**src/rtl/fetch_queue_pkg.sv**
```systemverilog
// Shared pipeline constants and the fetch-queue entry layout.
package fetch_queue_pkg;
  localparam int XLEN = 32;
  localparam logic [XLEN-1:0] NOP = 32'h0000_0013;  // addi x0,x0,0

  typedef struct packed {
    logic [XLEN-1:0] pc;
    logic [XLEN-1:0] instr;
  } fq_entry_t;
endpackage

```
**src/rtl/sync_fifo.sv**
```systemverilog
// Generic first-word-fall-through FIFO with synchronous clear.
// Caller must not push when full unless it also pops in the same cycle.
module sync_fifo #(
  parameter int WIDTH = 64,
  parameter int DEPTH = 2
) (
  input  logic                     clk,
  input  logic                     rst_n,
  input  logic                     clr,
  input  logic                     push,
  input  logic                     pop,
  input  logic [WIDTH-1:0]         wdata,
  output logic [WIDTH-1:0]         rdata,
  output logic [$clog2(DEPTH):0]   level,
  output logic                     empty,
  output logic                     full
);
  localparam int AW = $clog2(DEPTH);

  logic [DEPTH-1:0][WIDTH-1:0] mem;
  logic [AW-1:0]               wr_ptr, rd_ptr;

  assign rdata = mem[rd_ptr];
  assign empty = (level == '0);
  assign full  = (level == (AW+1)'(DEPTH));

  always_ff @(posedge clk or negedge rst_n) begin
    if (!rst_n) begin
      wr_ptr <= '0;
      rd_ptr <= '0;
      level  <= '0;
    end else if (clr) begin
      wr_ptr <= '0;
      rd_ptr <= '0;
      level  <= '0;
    end else begin
      if (push) wr_ptr <= wr_ptr + 1'b1;
      if (pop)  rd_ptr <= rd_ptr + 1'b1;
      level <= level + {{AW{1'b0}}, push} - {{AW{1'b0}}, pop};
    end
  end

  // Storage carries no reset; level gates every read.
  always_ff @(posedge clk) begin
    if (push && !clr) mem[wr_ptr] <= wdata;
  end
endmodule

```
**src/rtl/fetch_queue.sv**
```systemverilog
// Fetch-to-decode instruction queue: FWFT buffer plus flush, back-pressure
// and NOP-on-empty handling.
module fetch_queue
  import fetch_queue_pkg::*;
#(
  parameter int              DEPTH     = 2,
  parameter logic [XLEN-1:0] NOP_INSTR = NOP
) (
  input  logic                   clk,
  input  logic                   rst_n,
  input  logic [XLEN-1:0]        pc_f,
  input  logic [XLEN-1:0]        instruction_f,
  input  logic                   mem_valid_f,
  output logic                   stall_f,
  input  logic                   branch_d,
  input  logic                   pc_write_m,
  input  logic                   stall_d,
  output logic [XLEN-1:0]        pc_d,
  output logic [XLEN-1:0]        instruction_d,
  output logic                   valid_d,
  output logic [$clog2(DEPTH):0] level
);
  fq_entry_t wr_ent, rd_ent;
  logic      flush, full, empty, pop, push;

  assign flush  = branch_d | pc_write_m;
  assign pop    = valid_d & ~stall_d;
  assign push   = mem_valid_f & ~flush & (~full | pop);
  assign wr_ent = '{pc: pc_f, instr: instruction_f};

  sync_fifo #(
    .WIDTH($bits(fq_entry_t)),
    .DEPTH(DEPTH)
  ) u_fifo (
    .clk   (clk),
    .rst_n (rst_n),
    .clr   (flush),
    .push  (push),
    .pop   (pop),
    .wdata (wr_ent),
    .rdata (rd_ent),
    .level (level),
    .empty (empty),
    .full  (full)
  );

  assign valid_d       = ~empty;
  assign pc_d          = empty ? '0 : rd_ent.pc;
  assign instruction_d = empty ? NOP_INSTR : rd_ent.instr;

  // A redirect must never see stall_f high, since fetch would drop it.
  // Reset holds fetch regardless of the other inputs.
  assign stall_f = ~rst_n | (~flush & (~mem_valid_f | (full & ~pop)));
endmodule

```
**config.mk**
```make
export PLATFORM = ihp-sg13g2
export DESIGN_NAME = fetch_queue
export DESIGN_NICKNAME = d
export VERILOG_FILES = /design/src/rtl/fetch_queue_pkg.sv /design/src/rtl/sync_fifo.sv /design/src/rtl/fetch_queue.sv
export SDC_FILE = /design/constraint.sdc
export NUM_CORES = 1
export LEC_CHECK = 0
export ABC_AREA = 1
export BUFFER_PORTS_ARGS = -buffer_cell sg13g2_buf_2
export CAP_MARGIN = 20
export CELL_PAD_IN_SITES_DETAIL_PLACEMENT = 1
export CELL_PAD_IN_SITES_GLOBAL_PLACEMENT = 1
export CORE_MARGIN = 20
export CORE_UTILIZATION = 27
export CTS_BUF_LIST = sg13g2_buf_8
export DETAILED_ROUTE_END_ITERATION = 12
export HOLD_SLACK_MARGIN = 0.08
export PLACE_DENSITY = 0.57
export SETUP_SLACK_MARGIN = 0.1
export SLEW_MARGIN = 20
export SYNTH_ARGS = -nofsm -noshare
export SYNTH_HDL_FRONTEND = slang
export SYNTH_SLANG_ARGS = --single-unit
export TNS_END_PERCENT = 100
```
**constraint.sdc**
```tcl
create_clock -name clk -period 1.45 [get_ports clk]
set_clock_uncertainty 0.1 [all_clocks]
set_input_delay 0.145 -clock clk [delete_from_list [all_inputs] [get_ports clk]]
set_output_delay 0.145 -clock clk [all_outputs]
set_load 0.1 [all_outputs]
```
**ihp-sg13g2_excerpts/config.mk**
```make
# From ihp-sg13g2/config.mk (excerpt)
# A value set with ?= is a default, which the design's own settings replace.
export DONT_USE_CELLS += \
sg13g2_lgcp_1 \
sg13g2_sighold \
sg13g2_slgcp_1 \
sg13g2_dfrbp_2
export MIN_ROUTING_LAYER    ?= Metal2
export MAX_ROUTING_LAYER    ?= Metal5
```
**ihp-sg13g2_excerpts/tech.lef**
```lef
# From ihp-sg13g2/lef/sg13g2_tech.lef (excerpt)
LAYER Metal1
  TYPE ROUTING ;
  DIRECTION HORIZONTAL ;
  PITCH 0.42 ;
  WIDTH 0.16 ;
END Metal1
LAYER Metal2
  TYPE ROUTING ;
  DIRECTION VERTICAL ;
  PITCH 0.48 ;
  WIDTH 0.20 ;
END Metal2
LAYER Metal3
  TYPE ROUTING ;
  DIRECTION HORIZONTAL ;
  PITCH 0.42 ;
  WIDTH 0.20 ;
END Metal3
LAYER Metal4
  TYPE ROUTING ;
  DIRECTION VERTICAL ;
  PITCH 0.48 ;
  WIDTH 0.20 ;
END Metal4
LAYER Metal5
  TYPE ROUTING ;
  DIRECTION HORIZONTAL ;
  PITCH 0.42 ;
  WIDTH 0.20 ;
END Metal5
# From ihp-sg13g2/lef/sg13g2_stdcell.lef (excerpt)
SITE CoreSite
  CLASS CORE ;
  SIZE 0.48 BY 3.78 ;
END CoreSite
```
**ihp-sg13g2_excerpts/setRC.tcl**
```tcl
# From ihp-sg13g2/setRC.tcl (excerpt)
# kohm/um and pF/um, for estimates until the routed wires are extracted.
set_layer_rc -layer Metal2 -resistance 2.53519E-03 -capacitance 1.69121E-04
set_layer_rc -layer Metal3 -resistance 1.54329E-03 -capacitance 1.82832E-04
set_layer_rc -layer Metal4 -resistance 6.31424E-04 -capacitance 1.66454E-04
set_layer_rc -layer Metal5 -resistance 6.84051E-04 -capacitance 8.57431E-05
set_wire_rc -signal -resistance 2.07259E-03 -capacitance 1.73072E-04
set_wire_rc -clock -resistance 2.48603E-03 -capacitance 1.44812E-04
```
**ihp-sg13g2_excerpts/cells.lib**
```liberty
/* Excerpt of the cell library that the flow read, with its values unchanged. Cells: for some kinds
   of gate, the type with the most total area after synthesis of run 1. Some cells of the worst
   setup path after synthesis of run 1 are included. Some of that path's arcs have their delay
   table, with only the index points near the path's slews and loads. Everything else is left out.
   */
/* ihp-sg13g2/lib/sg13g2_stdcell_typ_1p20V_25C.lib */
library (sg13g2_stdcell_typ_1p20V_25C) {
  delay_model : table_lookup;
  capacitive_load_unit (1,pf);
  leakage_power_unit : "1pW";
  time_unit : "1ns";
  voltage_unit : "1V";
  nom_temperature : 25;
  nom_voltage : 1.2;
  operating_conditions (sg13g2_stdcell_typ_1p20V_25C) {
    process : 1;
    temperature : 25;
    voltage : 1.2;
  }
  lu_table_template (TIMING_DELAY_7x7ds1) {
    variable_1 : input_net_transition;
    variable_2 : total_output_net_capacitance;
  }
  cell (sg13g2_a21oi_1) {
    area : 9.072;
    cell_leakage_power : 114.477;
    pin (Y) {
      direction : "output";
      function : "!((A1*A2)+B1)";
      max_capacitance : 0.3;
    }
    pin (A1) {
      direction : "input";
      capacitance : 0.00301392;
      rise_capacitance : 0.00298592;
      fall_capacitance : 0.00304192;
    }
    pin (A2) {
      direction : "input";
      capacitance : 0.00304949;
      rise_capacitance : 0.00309582;
      fall_capacitance : 0.00300316;
    }
    pin (B1) {
      direction : "input";
      capacitance : 0.00287829;
      rise_capacitance : 0.0029488;
      fall_capacitance : 0.00280779;
    }
  }
  cell (sg13g2_buf_1) {
    area : 7.2576;
    pin (X) {
      direction : "output";
      function : "A";
      max_capacitance : 0.3;
      timing () {
        related_pin : "A";
        timing_sense : positive_unate;
        timing_type : combinational;
        cell_rise (TIMING_DELAY_7x7ds1) {
          index_1 ("0.0186, 0.0966");
          index_2 ("0.108, 0.18");
          values ( \
            "0.350969, 0.551218", \
            "0.385024, 0.585176" \
          );
        }
      }
    }
    pin (A) {
      direction : "input";
      capacitance : 0.00226339;
      rise_capacitance : 0.00229273;
      fall_capacitance : 0.00223405;
    }
  }
  cell (sg13g2_dfrbpq_1) {
    area : 48.9888;
    cell_leakage_power : 510.516;
    pin (Q) {
      direction : "output";
      function : "IQ";
      max_capacitance : 0.3;
      timing () {
        related_pin : "CLK";
        timing_sense : non_unate;
        timing_type : rising_edge;
        cell_rise (TIMING_DELAY_7x7ds1) {
          index_1 ("0.0186, 0.0966, 0.174");
          index_2 ("0.108, 0.18");
          values ( \
            "0.456284, 0.655461", \
            "0.494267, 0.693571", \
            "0.519756, 0.718981" \
          );
        }
      }
    }
    pin (CLK) {
      direction : "input";
      capacitance : 0.00276968;
      rise_capacitance : 0.00296935;
      fall_capacitance : 0.00253673;
    }
    pin (D) {
      direction : "input";
      capacitance : 0.00141962;
      rise_capacitance : 0.00140953;
      fall_capacitance : 0.00142972;
    }
    pin (RESET_B) {
      direction : "input";
      capacitance : 0.00508666;
      rise_capacitance : 0.00509659;
      fall_capacitance : 0.00507838;
    }
    ff (IQ,IQN) {
      clear : "RESET_B'";
      clocked_on : "CLK";
      next_state : "D";
    }
  }
  cell (sg13g2_inv_1) {
    area : 5.4432;
    pin (Y) {
      direction : "output";
      function : "!(A)";
      max_capacitance : 0.3;
      timing () {
        related_pin : "A";
        timing_sense : negative_unate;
        timing_type : combinational;
        cell_rise (TIMING_DELAY_7x7ds1) {
          index_1 ("0.0186, 0.0966");
          index_2 ("0.001, 0.0234");
          values ( \
            "0.0205647, 0.0848969", \
            "0.0398334, 0.127379" \
          );
        }
      }
    }
    pin (A) {
      direction : "input";
      capacitance : 0.00286745;
      rise_capacitance : 0.0029192;
      fall_capacitance : 0.00281571;
    }
  }
  cell (sg13g2_nand2_1) {
    area : 7.2576;
    cell_leakage_power : 81.2456;
    pin (Y) {
      direction : "output";
      function : "!(A*B)";
      max_capacitance : 0.3;
    }
    pin (A) {
      direction : "input";
      capacitance : 0.00288593;
      rise_capacitance : 0.00292764;
      fall_capacitance : 0.00284422;
    }
    pin (B) {
      direction : "input";
      capacitance : 0.00297812;
      rise_capacitance : 0.00309603;
      fall_capacitance : 0.0028602;
    }
  }
  cell (sg13g2_nand3_1) {
    area : 9.072;
    pin (Y) {
      direction : "output";
      function : "!(A*B*C)";
      max_capacitance : 0.3;
      timing () {
        related_pin : "A";
        timing_sense : negative_unate;
        timing_type : combinational;
        cell_fall (TIMING_DELAY_7x7ds1) {
          index_1 ("0.174, 0.3294, 0.6408");
          index_2 ("0.039, 0.0648, 0.108");
          values ( \
            "0.347774, 0.502035, 0.759518", \
            "0.416124, 0.575859, 0.834069", \
            "0.527262, 0.708536, 0.98259" \
          );
        }
      }
    }
    pin (A) {
      direction : "input";
      capacitance : 0.00287977;
      rise_capacitance : 0.00291574;
      fall_capacitance : 0.0028438;
    }
    pin (B) {
      direction : "input";
      capacitance : 0.00300949;
      rise_capacitance : 0.00311491;
      fall_capacitance : 0.00290407;
    }
    pin (C) {
      direction : "input";
      capacitance : 0.00297917;
      rise_capacitance : 0.00310025;
      fall_capacitance : 0.00285809;
    }
  }
  cell (sg13g2_nor2_1) {
    area : 7.2576;
    pin (Y) {
      direction : "output";
      function : "!(A+B)";
      max_capacitance : 0.3;
      timing () {
        related_pin : "A";
        timing_sense : negative_unate;
        timing_type : combinational;
        cell_fall (TIMING_DELAY_7x7ds1) {
          index_1 ("0.3294, 0.6408");
          index_2 ("0.001, 0.0234");
          values ( \
            "0.0866908, 0.21205", \
            "0.113926, 0.290583" \
          );
        }
      }
    }
    pin (A) {
      direction : "input";
      capacitance : 0.00304068;
      rise_capacitance : 0.00301218;
      fall_capacitance : 0.00306918;
    }
    pin (B) {
      direction : "input";
      capacitance : 0.00291906;
      rise_capacitance : 0.00299277;
      fall_capacitance : 0.00284534;
    }
  }
  cell (sg13g2_o21ai_1) {
    area : 9.072;
    cell_leakage_power : 126.64;
    pin (Y) {
      direction : "output";
      function : "!((A1+A2)*B1)";
      max_capacitance : 0.3;
    }
    pin (A1) {
      direction : "input";
      capacitance : 0.00337155;
      rise_capacitance : 0.00346418;
      fall_capacitance : 0.00327892;
    }
    pin (A2) {
      direction : "input";
      capacitance : 0.0033406;
      rise_capacitance : 0.00352754;
      fall_capacitance : 0.00315366;
    }
    pin (B1) {
      direction : "input";
      capacitance : 0.00320963;
      rise_capacitance : 0.00329962;
      fall_capacitance : 0.00311964;
    }
  }
}
```
# Use of the excerpt's cells after synthesis of run 1
[synth_cell_usage]
columns = ["cell_type", "n", "area_um2"]
rows = [
  ["dfrbpq_1", 132, 6466.5],
  ["nand2_1", 209, 1516.8],
  ["nand3_1", 69, 626.0],
  ["a21oi_1", 64, 580.6],
  ["o21ai_1", 63, 571.5],
  ["inv_1", 68, 370.1],
  ["buf_1", 23, 166.9],
  ["nor2_1", 4, 29.0],
  ["other types (11)", 167, 1994.0],
  ["total", 799, 12321.6],
]

# Worst setup path after synthesis of run 1, arc by arc
# Ideal clock, no wire load.
[synth_path_start]
kind = "flip-flop to output port"
launch_clock_arrival_ns = 0.0000
[synth_arcs]
columns = ["cell_type", "arc", "edges", "input_slew_ns", "fanout", "load_pF", "arc_delay_ns", "t_out_ns"]
rows = [
  ["dfrbpq_1", "CLK->Q", "rise->rise", 0.0000, 5, 0.1124, 0.4592, 0.4592],
  ["nor2_1", "A->Y", "rise->fall", 0.4597, 2, 0.0056, 0.1285, 0.5877],
  ["inv_1", "A->Y", "fall->rise", 0.0965, 3, 0.0072, 0.0642, 0.6520],
  ["buf_1", "A->X", "rise->rise", 0.0519, 10, 0.1285, 0.4226, 1.0746],
  ["nand3_1", "A->Y", "rise->fall", 0.5281, 1, 0.1000, 0.8791, 1.9538],
]
[synth_path_end]
arrival_ns = 1.9538
t_required_ns = 1.2050
setup_slack_ns = -0.7488

==> run summary, run 1 <==
Of the synthesized area, sequential elements account for 52.5%. The layout filler cell count is 2803, and the top fanout value on the critical path is 3. The repair_antennas step left the layout with diodes totalling 0. Clock-pin slew was measured on the worst setup and hold paths at 0.03 ns. Routed signal wires occupy layers up through Metal5.

The tools report the routability congestion estimate from global placement as 0.509. The CTS buffer count came out at 49. The total of endpoints with negative setup slack in the final report was 0; the transition time at the pin with the least slew margin was 0.241 ns.

Data on the critical path arrives at its endpoint at 1.49 ns. The tools report the via count of the first global-routing pass as 6943. Total power for the finished layout comes to 12.8 mW. The placed cell area is 0.0174 mm^2. The run gives 17 as the maximum number of pins on one net before global-route repair. Critical register-to-register path startpoint: u_fifo.level[0]. The mapped cell area is 0.0123 mm^2, and the remaining number of nets flagged by the antenna check after routing is 0.

At the later pin of the worst-skew pair, clock insertion delay measures 0.30 ns. The smallest clock period supported by the final layout is computed as 1.42 ns. The first-pass detailed-route iteration total was 4.

The starting utilization of the core area came out at 27.8%. After detailed routing, the number of vias per cell comes to 4.82. The flow ran to the end, but the final reports show violations. The final critical path takes up 98.1% of the cycle. The tools report the launching instance or port of the critical path as u_fifo.level[0]. TritonCTS built the clock tree. The number of hold violations in the final report is 0. For this block, the via count after detailed routing is 6245. Synthesis inferred 132 register bits. The floorplan has 55 rows. Detailed routing placed a total of 137 um of wire on Metal4.

The number of different library cells used by synthesis comes to 19. In the final timing run, aggregate negative setup slack is 0 ns. The run gives 0.0226 mm^2 as the final non-filler cell area.

After detailed routing, the number of remaining DRC violations is 0. The run gives 1530 nW as the static leakage. Summed over all layers, the routed wires come to 32.5 mm. Measured on the finished design, the core utilization comes to 51.1%.

The path class of the tightest hold or removal check is input pin to register. Final setup slack of the worst path: 0.0281 ns. The maximum clock path buffer count is 3.

Critical path data required time: 1.52 ns. For this design the top-level I/O count stands at 138. The depth of the worst hold-timing path was 5.

The run gives 175 as the iteration-0 DRC count of the detailed router. Counting tap cells, the placed design contains a total of 1103 instances. The cell count after synthesis is 799. The logs give 1295 for the number of cells in the finished layout apart from fillers and 0.103 ns for the worst-case hold slack.

In this run the tightest slew margin relative to its limit is 90.4%. The number of well taps was 0; the number of antenna violations at the first check in global routing was 0. At the end of the flow, the number of nets in the layout was 1362.

The max-fanout violation count was 1. The run gives 12.7 mV as the worst IR drop on VDD. The master cell of the clock root buffer was buf_8. The total count of max-transition violations in the final report is 0.

The path depth of the worst reg2reg path was 15. Of the cells placed in the final design, the portion with a size suffix greater than 1 is 44.0%. The total number of yosys warnings was 1; the floorplan die height was 254 um. The final reports fail on fanout limit. The worst setup path is captured at a register. Worst hold path startpoint: stall_d. Final routed wire length divided by cell count: 25.1 um.

The HPWL reported at the end of detailed placement is 23.2 mm. The kind of launch point of the worst setup path was a register. In this run the mean area of a mapped cell was 15.4 um^2. For this block, wires on Metal2 add up to 18.3 mm. Setup repair after global routing could not meet its margin everywhere. The maximum clock rate is 0.703 GHz. The area growth from synthesis to layout is 83.7%.

The die is 254 um wide. Buffers placed on the I/O ports in this run total 137. The logs give 14.1 mm for the detailed-routed wire length on Metal3 and 48.0 mm for the global-route wire length before repair. The total area inside the core boundary comes to 0.0443 mm^2. OpenSTA, run right after detailed placement, puts the worst setup slack at 0.109 ns. The number of maximum-capacitance violations came out at 0.

The residual overflow from global routing came out at 0. The critical path in this run is classified as register to register. The power density over the cells came out at 565 mW/mm^2. For the floorplan die area, the log shows 0.0643 mm^2. The H-tree was split into 5 levels. For the overall global routing resource usage, the log shows 6.48%. For the number of clock sinks seen by CTS, the log shows 132.
[synthesized netlist by cell type]
cell type,number,area (um^2)
nor3_1,4,36.3
buf_2,23,209
buf_4,4,58.1
nor2_2,2,21.8
buf_1,23,167
nand2_1,209,1520
dfrbpq_1,132,6470
buf_16,6,272
o21ai_1,63,572
tiehi,1,7.26
nor2b_1,2,18.1
nand2_2,121,1320
buf_8,1,23.6
nor2_1,4,29.0
a21oi_1,64,581
nand2b_1,1,9.07
nand3_1,69,626
inv_1,68,370
nand4_1,2,21.8
[flip-flops by register name, indices dropped and copies added (netlist names)]
signal         count
u_fifo.level       2
u_fifo.mem       128
u_fifo.rd_ptr      1
u_fifo.wr_ptr      1
[layer usage]
layer	vias up	track usage [%]
Metal2	2722	15.6
Metal5	-	0
Metal1	3504	-
Metal4	2	0.0335
Metal3	17	10.8
[power breakdown]
group          switching (mW)  internal, mW
combinational            1.50          1.46
clock                    1.22          2.48
sequential              0.270          5.86
[placed cells by master (no fill, tap or decap)]
master and n:
nand2_2 192, nand2_1 138, dfrbpq_1 129, tiehi 128
buf_16 110, buf_2 104, buf_8 82, inv_1 70
nand3_1 69, dlygate4sd3_1 68, o21ai_1 63, a21oi_2 62
buf_1 45, buf_4 11, nor3_1 4, inv_4 3
nor2_2 3, nor2_1 3, dfrbpq_2 3, nor2b_1 2
a21oi_1 2, nand4_1 2, nand2b_1 1, dlygate4sd2_1 1
[layout make-up]
cell class                      instances  area (um^2)  share of cell area [%]
Timing Repair Buffer                  372         8320                    36.8
Clock inverter                          5         27.2                   0.120
Inverter                               68          386                    1.71
Multi-Input combinational cell        541         5350                    23.6
Clock buffer                           49         1160                    5.10
Sequential cell                       132         6470                    28.6
Tie cell                              128          929                    4.10
[worst paths after layout]
path / slack [ns] / to
max: 0.03 / u_fifo.level[0]
min in group asynchronous: 0.37 / u_fifo.rd_ptr
min reg2reg: 0.19 / u_fifo.mem[31]
max reg2reg: 0.03 / u_fifo.level[0]
max in group asynchronous: 0.86 / u_fifo.level[1]
min: 0.10 / u_fifo.level[0]
[logic make-up (layout without fill, tap and decap cells)]
| family | after synthesis | after routing | synth area share (%) |
|---|---|---|---|
| other | 1 | 128 | 0.0589 |
| and+or+nand+nor | 414 | 414 | 29.2 |
| buffers and inverters | 125 | 494 | 8.92 |
| DFF | 132 | 132 | 52.5 |
| AOI/OAI and AO/OA | 127 | 127 | 9.35 |
[critical path, cell delays in order (launching register included)]
cell and delay (ns):
dfrbpq_2 0.20, buf_8 0.08, inv_4 0.02, nand3_1 0.10, nand2_2 0.06, buf_1 0.07, buf_1 0.07, buf_2 0.08
buf_2 0.07, buf_2 0.07, buf_2 0.07, buf_2 0.07, buf_2 0.07, buf_2 0.07, a21oi_2 0.04, a21oi_1 0.07
[timing repair]
item	CTS	global route
endpoints found under the setup margin	66	192
setup buffers	32	37
endpoints found under the hold margin	135	0
hold buffers	69	0
resized for setup	49	244
pin swaps	23	75
Note: power is estimated with default switching activity, not from simulation.
==> inputs of run 2 (changes only) <==
ABC_AREA = 0   (was 1)
PLACE_DENSITY = 0.55   (was 0.57)
==> run summary, run 2 <==
The run finished, with violations left. The final reports fail on fanout limit. The detailed-routed wire length on Metal3 was 12.1 mm (-14%). The logs give 4 (unchanged) for the first-pass detailed-route iteration total and 1 (unchanged) for the max-fanout violation count. Path depth of the worst reg2reg path: 6 (-9).

The number of unique standard cell types used by synthesis came out at 24 (+5). The worst hold path belongs to the class register to register. Post-route minimum period: 1.37 ns (-0.0525 ns).

The depth of the worst hold-timing path is 2 (-3). The layout filler cell count was 2513 (-10%); the proportion of synthesized chip area in sequential cells was 56.4% (+3.9 points). The detailed-route vias per instance was 5.02 (+4.1%); the row count was 53 (-3.6%). The logs give 4.00 mV (-69%) for the worst IR drop on VDD and 0.0606 mm^2 (-5.9%) for the floorplan die area. The via count of the first global-routing pass is 5625 (-19%), and the static leakage is 1530 nW (-0.35%). The critical path data required time is 1.21 ns (-0.31 ns). The remaining number of nets flagged by the antenna check after routing came out at 0 (unchanged). The total stage count of the critical path was 6 (-9). The logs give 0 (unchanged) for the number of remaining DRC errors and 14.4 mm (-21%) for the sum of routed wire segments on Metal2. The most common cell after layout, fill and taps aside was dfrbpq_1. Standard cell with the maximum stage delay on the critical path: dfrbpq_2.

Yosys attributes the largest share of cell area to dfrbpq_1 (56%), mux2_1 (20%), a21oi_1 (5.1%). The number of hold violations in the final report is 0 (unchanged), and the number of maximum-capacitance violations is 0 (unchanged). Primary flip-flop cell chosen by synthesis mapping: dfrbpq_1. Count of port buffers added during placement: 137 (unchanged). The starting utilization of the core area is 27.8% (about the same). The kind of launch point of the worst setup path was a register.

The area taken by flip-flops and latches came out at 0.00647 mm^2 (unchanged). The clock slew at the register clock pins of the worst setup and hold paths is 0.03 ns (about the same). The run gives 807 (-27%) as the number of cells in the design after placement. Number of flip-flops under the largest register name: 128 (unchanged). The number of antenna violations at the first check in global routing is 0 (unchanged), and the clock latency of the later-clocked register in the worst-skew pair is 0.30 ns (about the same).

The top fanout value on the critical path is 7 (+4). The setup path with the least slack is of type register to output pin. The tools report the worst endpoint data arrival time as 1.12 ns (-0.37 ns).

The mean cell area of the mapped netlist was 22.1 um^2 (+44%); the final setup slack of the worst path was 0.0805 ns (+0.0525 ns). On the critical path the largest part of the delay comes from buffers and inverters. The proportion of netlist area held by the largest area contributor works out to 56.4% (+3.9 points). Setup repair after global routing could not meet its margin everywhere. The compound-gate portion of the synthesized area works out to 5.46% (-3.9 points). Leaving out fill and tap cells, the most frequent cells in the layout are dfrbpq_1 (129), mux2_1 (128), tiehi (128). TritonCTS built the clock tree. The ratio of cells with drive above 1 in the final layout is 34.4% (-9.6 points), and the worst setup timing slack at the placement stage is 0.132 ns (+0.0229 ns). The run gives 0.533 (+4.7%) as the routability congestion estimate from global placement. The residual overflow from global routing is 0 (unchanged).

Final routed wire length divided by cell count: 27.6 um (+10%). Relative to the synthesized area, the layout overhead comes to 70.3%. For the multi-input logic area, the log shows 0.00455 mm^2 (-15%). Cell with the most instances after synthesis: dfrbpq_1. The maximum number of pins on one net before global-route repair was 17 (unchanged). Die width: 246 um (-3.0%).

The normalized max-slew margin came out at 90.5% (about the same). The number of buffers and inverters on the critical path is 4 (-7), and the total number of H-tree levels is 5 (unchanged). Number of cells in the finished layout apart from fillers: 962 (-26%). The commonest cells after synthesis are dfrbpq_1 (132), mux2_1 (128), a21oi_1 (65), nand2_1 (65), nand2b_1 (64).

More flip-flops sit in one register than any other, and that register is u_fifo.mem. The portion of netlist area occupied by mux cells was 20.3% (+20 points); the total count of max-transition violations in the final report was 0 (unchanged). Cell type with the largest total area after synthesis: dfrbpq_1. The HPWL reported at the end of detailed placement came out at 19.7 mm (-15%). The transition time at the pin with the least slew margin is 0.239 ns (-0.00205 ns).

The number of nets at the end of the flow is 1029 (-24%), and the overall global routing resource usage is 5.83% (-0.64 points). The total number of yosys warnings came out at 1 (unchanged). The tools report the iteration-0 DRC count of the detailed router as 136 (-22%).

Counting stages on the worst path, the most repeated cell is buf_16. The power density over the cells came out at 599 mW/mm^2 (+6.0%). The floorplan die height works out to 246 um (-3.0%). The combinational family with the most area after synthesis is multiplexers. The wire length reported by the detailed router came out at 26.5 mm (-18%).

The total of endpoints with negative setup slack in the final report was 0 (unchanged). The delay of the slowest cell on the worst path came out at 0.21 ns (about the same). For the CTS buffer count, the log shows 49 (unchanged).

The maximum clock rate is 0.730 GHz (+3.8%). Number of well taps: 0 (unchanged). Share of the synthesized netlist area taken by xor and xnor gates: 0.127% (+0.13 points).

Walking the worst path, the cells encountered are buf_8 -> buf_16 -> buf_16 -> nand2b_1 -> a21oi_2 -> buf_16. Endpoint class of the critical path: an output pin. The run gives 0.0413 mm^2 (-6.9%) as the standard cell core area.

The tools report the global-route wire length before repair as 40.5 mm (-16%). The share of synthesized cell area in and, or, nand and nor gates works out to 10.6% (-19 points). The cell count after synthesis was 518 (-35%).

The logs give 0.0115 mm^2 (-6.9%) for the mapped cell area and 32 um (-77%) for the total length of routed Metal4 wires. The run gives 132 (unchanged) as the number of clock sinks seen by CTS. The maximum clock path buffer count was 3 (unchanged); the count of pins on the block boundary was 138 (unchanged). The number of diodes is 0 (unchanged). The final critical-path share of the clock period was 94.4% (-3.6 points). In the final layout, the registers with the most flip-flops are u_fifo.mem x128, u_fifo.level x2. The post-synthesis register bit count was 132 (unchanged); the routed via count was 4829 (-23%).

The tree is rooted in a buf_8.
[run 2: metrics by stage]
step / hold WS [ns] / power (mW) / setup TNS (ns) / instance area, um^2 / util, %
after detailed placement: 0.202 / 7.73 / 0 / 15400 / 37.3
after global placement: 0.197 / 7.68 / 0 / 15400 / 37.3
after CTS: 0.210 / 11.7 / 0 / 18700 / 45.3
final: 0.214 / 11.7 / 0 / 19500 / 47.3
after floorplan: 0.142 / 7.11 / -5.82 / 12500 / -
after global routing: 0.226 / 12.1 / -0.00572 / 19500 / 47.3
[run 2: timing repair]
item                       CTS  global route
resized for setup          128            73
hold endpoints to repair   136             0
pin swaps                   30            43
hold buffers                72             0
setup endpoints to repair   66           179
setup buffers               11            18
[run 2: area by class of cell]
class / instances / share of cell area (%)
Clock buffer: 49 / 5.92
Multi-Input combinational cell: 343 / 23.3
Inverter: 2 / 0.121
Clock inverter: 5 / 0.139
Tie cell: 128 / 4.76
Sequential cell: 132 / 33.1
Timing Repair Buffer: 303 / 32.6
[run 2: tightest hold or removal path, stage by stage, from the launching register on]
cell      delay [ns]
dfrbpq_1        0.18
nand2_1         0.04
o21ai_1         0.05
[run 2: metal layers]
layer	GRT usage, %	part of all wire (%)	vias up
Metal1	-	-	2635
Metal2	14.0	54	2184
Metal3	9.79	46	10
Metal4	0	0.12	0
Metal5	0	0	-
[run 2: final timing paths]
path / startpoint / end / slack (ns)
worst max-delay path: u_fifo.rd_ptr / pc_d[13] / 0.08
worst min-delay path: u_fifo.wr_ptr / u_fifo.wr_ptr / 0.21
worst max register to register: u_fifo.level[1] / u_fifo.level[1] / 0.16
worst min register to register: u_fifo.wr_ptr / u_fifo.wr_ptr / 0.21
max in group asynchronous: rst_n / u_fifo.level[0] / 0.89
min in group asynchronous: rst_n / u_fifo.rd_ptr / 0.34
[run 2: cells by family (layout without fill, tap and decap cells)]
family | after synthesis | count (layout)
and+or+nand+nor | 145 | 145
AOI/OAI and AO/OA | 69 | 69
muxes | 128 | 128
xor gates and xnor gates | 1 | 1
DFF | 132 | 132
other | 1 | 128
buffers and inverters | 42 | 359
[run 2: power breakdown]
part | total, mW | switching [mW] | internal (mW)
Combinational | 1.85 | 0.833 | 1.02
Sequential | 6.14 | 0.261 | 5.88
Clock | 3.71 | 1.23 | 2.48
Total | 11.7 | 2.32 | 9.37
==> inputs of run 3 (changes only) <==
PLACE_DENSITY = 0.58   (was 0.55)
==> run summary, run 3 (synthesis gave the netlist of run 2 again) <==
The logs give 5.61% (-0.22 points) for the overall global routing resource usage and 1.21 ns (about the same) for the critical path data required time. The starting utilization of the core area is 27.8% (unchanged). The CTS buffer count was 49 (unchanged). The floorplan die height came out at 246 um (unchanged). The tools report the max-fanout violation count as 1 (unchanged).

TritonCTS built the clock tree. The residual overflow from global routing was 0 (unchanged); the ratio of cells with drive above 1 in the final layout was 34.3% (-0.095 points). The tools report the number of diodes as 0 (unchanged).

For the standard cell core area, the log shows 0.0413 mm^2 (unchanged). Number of maximum-capacitance violations: 0 (unchanged). The total of endpoints with negative setup slack in the final report is 0 (unchanged). The total count of max-transition violations in the final report was 0 (unchanged); the count of port buffers added during placement was 137 (unchanged). The top cell types in the final layout, fill and taps aside, are dfrbpq_1 (129), mux2_1 (128), tiehi (128). The number of well taps was 0 (unchanged); the transition time at the pin with the least slew margin was 0.231 ns (-0.00780 ns). For the via count of the first global-routing pass, the log shows 5534 (-1.6%). The global-route wire length before repair is 39.1 mm (-3.5%), and the normalized max-slew margin is 90.8% (+0.31 points).

The clock slew at the register clock pins of the worst setup and hold paths is 0.03 ns (about the same). The tightest min-delay check is of the input pin to register type. Ranked by flip-flop count, first place goes to u_fifo.mem. The final critical-path share of the clock period came out at 98.1% (+3.7 points).

The category of the most critical setup path was register to output pin. The tools report the sum of routed wire segments on Metal2 as 12.7 mm (-12%). The area growth from synthesis to layout is 72.0%. The run gives 0 (unchanged) as the number of hold violations in the final report.

The path depth of the worst reg2reg path was 6 (unchanged). The number of nets at the end of the flow is 1020 (-0.87%), and the power density over the cells is 594 mW/mm^2 (-0.88%). Setup repair after global routing could not meet its margin everywhere. The checks that failed: fanout limit.

First-pass detailed-route iteration total: 4 (unchanged). The tools report the number of clock sinks seen by CTS as 132 (unchanged). Layout filler cell count: 2508 (-0.20%).

The largest registers in the layout are u_fifo.mem x128, u_fifo.level x2. For the total number of H-tree levels, the log shows 5 (unchanged). The run gives 12.6 mm (+4.0%) as the detailed-routed wire length on Metal3. The final routed wire length divided by cell count is 26.7 um (-3.3%), and the number of flip-flops under the largest register name is 128 (unchanged). The number of antenna violations at the first check in global routing is 0 (unchanged), and the die width is 246 um (unchanged). The count of pins on the block boundary was 138 (unchanged). The run finished, with violations left. Critical register-to-register path startpoint: u_fifo.level[1].

The kind of launch point of the worst setup path is a register. The HPWL reported at the end of detailed placement came out at 18.7 mm (-5.0%). The tools report the static leakage as 1520 nW (-0.27%).

Endpoint class of the critical path: an output pin. The wire length reported by the detailed router was 25.4 mm (-4.2%); the iteration-0 DRC count of the detailed router was 99 (-27%). The register-to-register setup slack was 0.18 ns (+0.02 ns); the clock latency of the later-clocked register in the worst-skew pair was 0.30 ns (about the same). The tools report the routability congestion estimate from global placement as 0.539 (+1.1%). The worst-case hold slack came out at 0.155 ns (-0.0594 ns). The tools report the endpoint of the worst setup timing path as pc_d[8]. The worst endpoint data arrival time is 1.18 ns (+0.06 ns), and the worst IR drop on VDD is 6.43 mV (+61%). The logs give 11.7 mW (about the same) for the total power draw and 0 (unchanged) for the number of remaining DRC errors. The post-route minimum period was 1.42 ns (+0.0535 ns). In this run the clock root is driven by a buf_8. Maximum number of pins on one net before global-route repair: 17 (unchanged). The tools report the routed via count as 4712 (-2.4%). The tools report the row count as 53 (unchanged). The run gives 0.0606 mm^2 (unchanged) as the floorplan die area. The run gives 0.703 GHz (-3.8%) as the maximum clock rate. Launching instance or port of the critical path: u_fifo.rd_ptr. The most common cell after layout, fill and taps aside was dfrbpq_1. The detailed-route vias per instance is 4.94 (-1.5%). The final core utilization was 47.8% (+0.46 points); the total length of routed Metal4 wires was 101 um (+220%). In this run the critical register-to-register path is captured at u_fifo.rd_ptr.

For the maximum clock path buffer count, the log shows 3 (unchanged). The top fanout value on the critical path was 8 (+1). The logs give 0 ns (unchanged) for the total negative slack and 0 (unchanged) for the remaining number of nets flagged by the antenna check after routing.
-- run 3: area by class of cell --
cell class | count | area, um^2 | area share, %
clock buffer | 49 | 1160 | 5.86
inverter | 2 | 23.6 | 0.120
timing repair buffer | 294 | 6580 | 33.4
clock inverter | 5 | 27.2 | 0.138
tie | 128 | 929 | 4.71
sequential | 132 | 6470 | 32.8
multi-input combinational | 343 | 4540 | 23.0
-- run 3: metrics by stage --
stage / worst slack [ns] / std cells / area [um^2]
5_1_grt: -0.0629 / 953 / 19700
2_1_floorplan: -0.153 / 645 / 12500
3_5_place_dp: -0.0360 / 802 / 15900
4_1_cts: -0.00843 / 939 / 19100
3_3_place_gp: 0.138 / 800 / 15900
6_report: 0.0270 / 953 / 19700
-- run 3: what timing repair did --
item	CTS	global route
pin swaps	46	32
endpoints found under the setup margin	65	178
hold buffers	73	0
resized for setup	113	51
setup buffers	10	14
hold endpoints to repair	136	0
-- run 3: worst min path at each step --
stage,start,end,slack (ns),depth (start not counted)
floorplan,rst_n,u_fifo.rd_ptr,0.14,0
global placement,u_fifo.wr_ptr,u_fifo.wr_ptr,0.20,2
finish,stall_d,u_fifo.level[1],0.15,4
detailed placement,u_fifo.mem[50],u_fifo.mem[50],0.21,1
global route,stall_d,u_fifo.level[1],0.16,4
CTS,stall_d,u_fifo.level[1],0.09,4
-- run 3: worst max-delay path, cell delays in order, from the launching register on --
cell and delay (ns):
dfrbpq_2 0.20, buf_8 0.10, buf_16 0.09, buf_16 0.08, buf_8 0.07, nand2b_1 0.10
a21oi_2 0.11, buf_16 0.12
-- run 3: power by group --
part / total, mW / internal, mW / switching [mW]
clock network: 3.72 / 2.48 / 1.24
registers: 6.13 / 5.88 / 0.249
logic: 1.86 / 1.05 / 0.817
total: 11.7 / 9.40 / 2.30
-- run 3: layer usage --
| metal | GRT usage, % | vias to the layer above | part of all wire (%) |
|---|---|---|---|
| Metal4 | 0 | 0 | 0.40 |
| Metal5 | 0 | - | 0 |
| Metal2 | 12.5 | 2074 | 50 |
| Metal3 | 10.2 | 14 | 50 |
| Metal1 | - | 2624 | - |
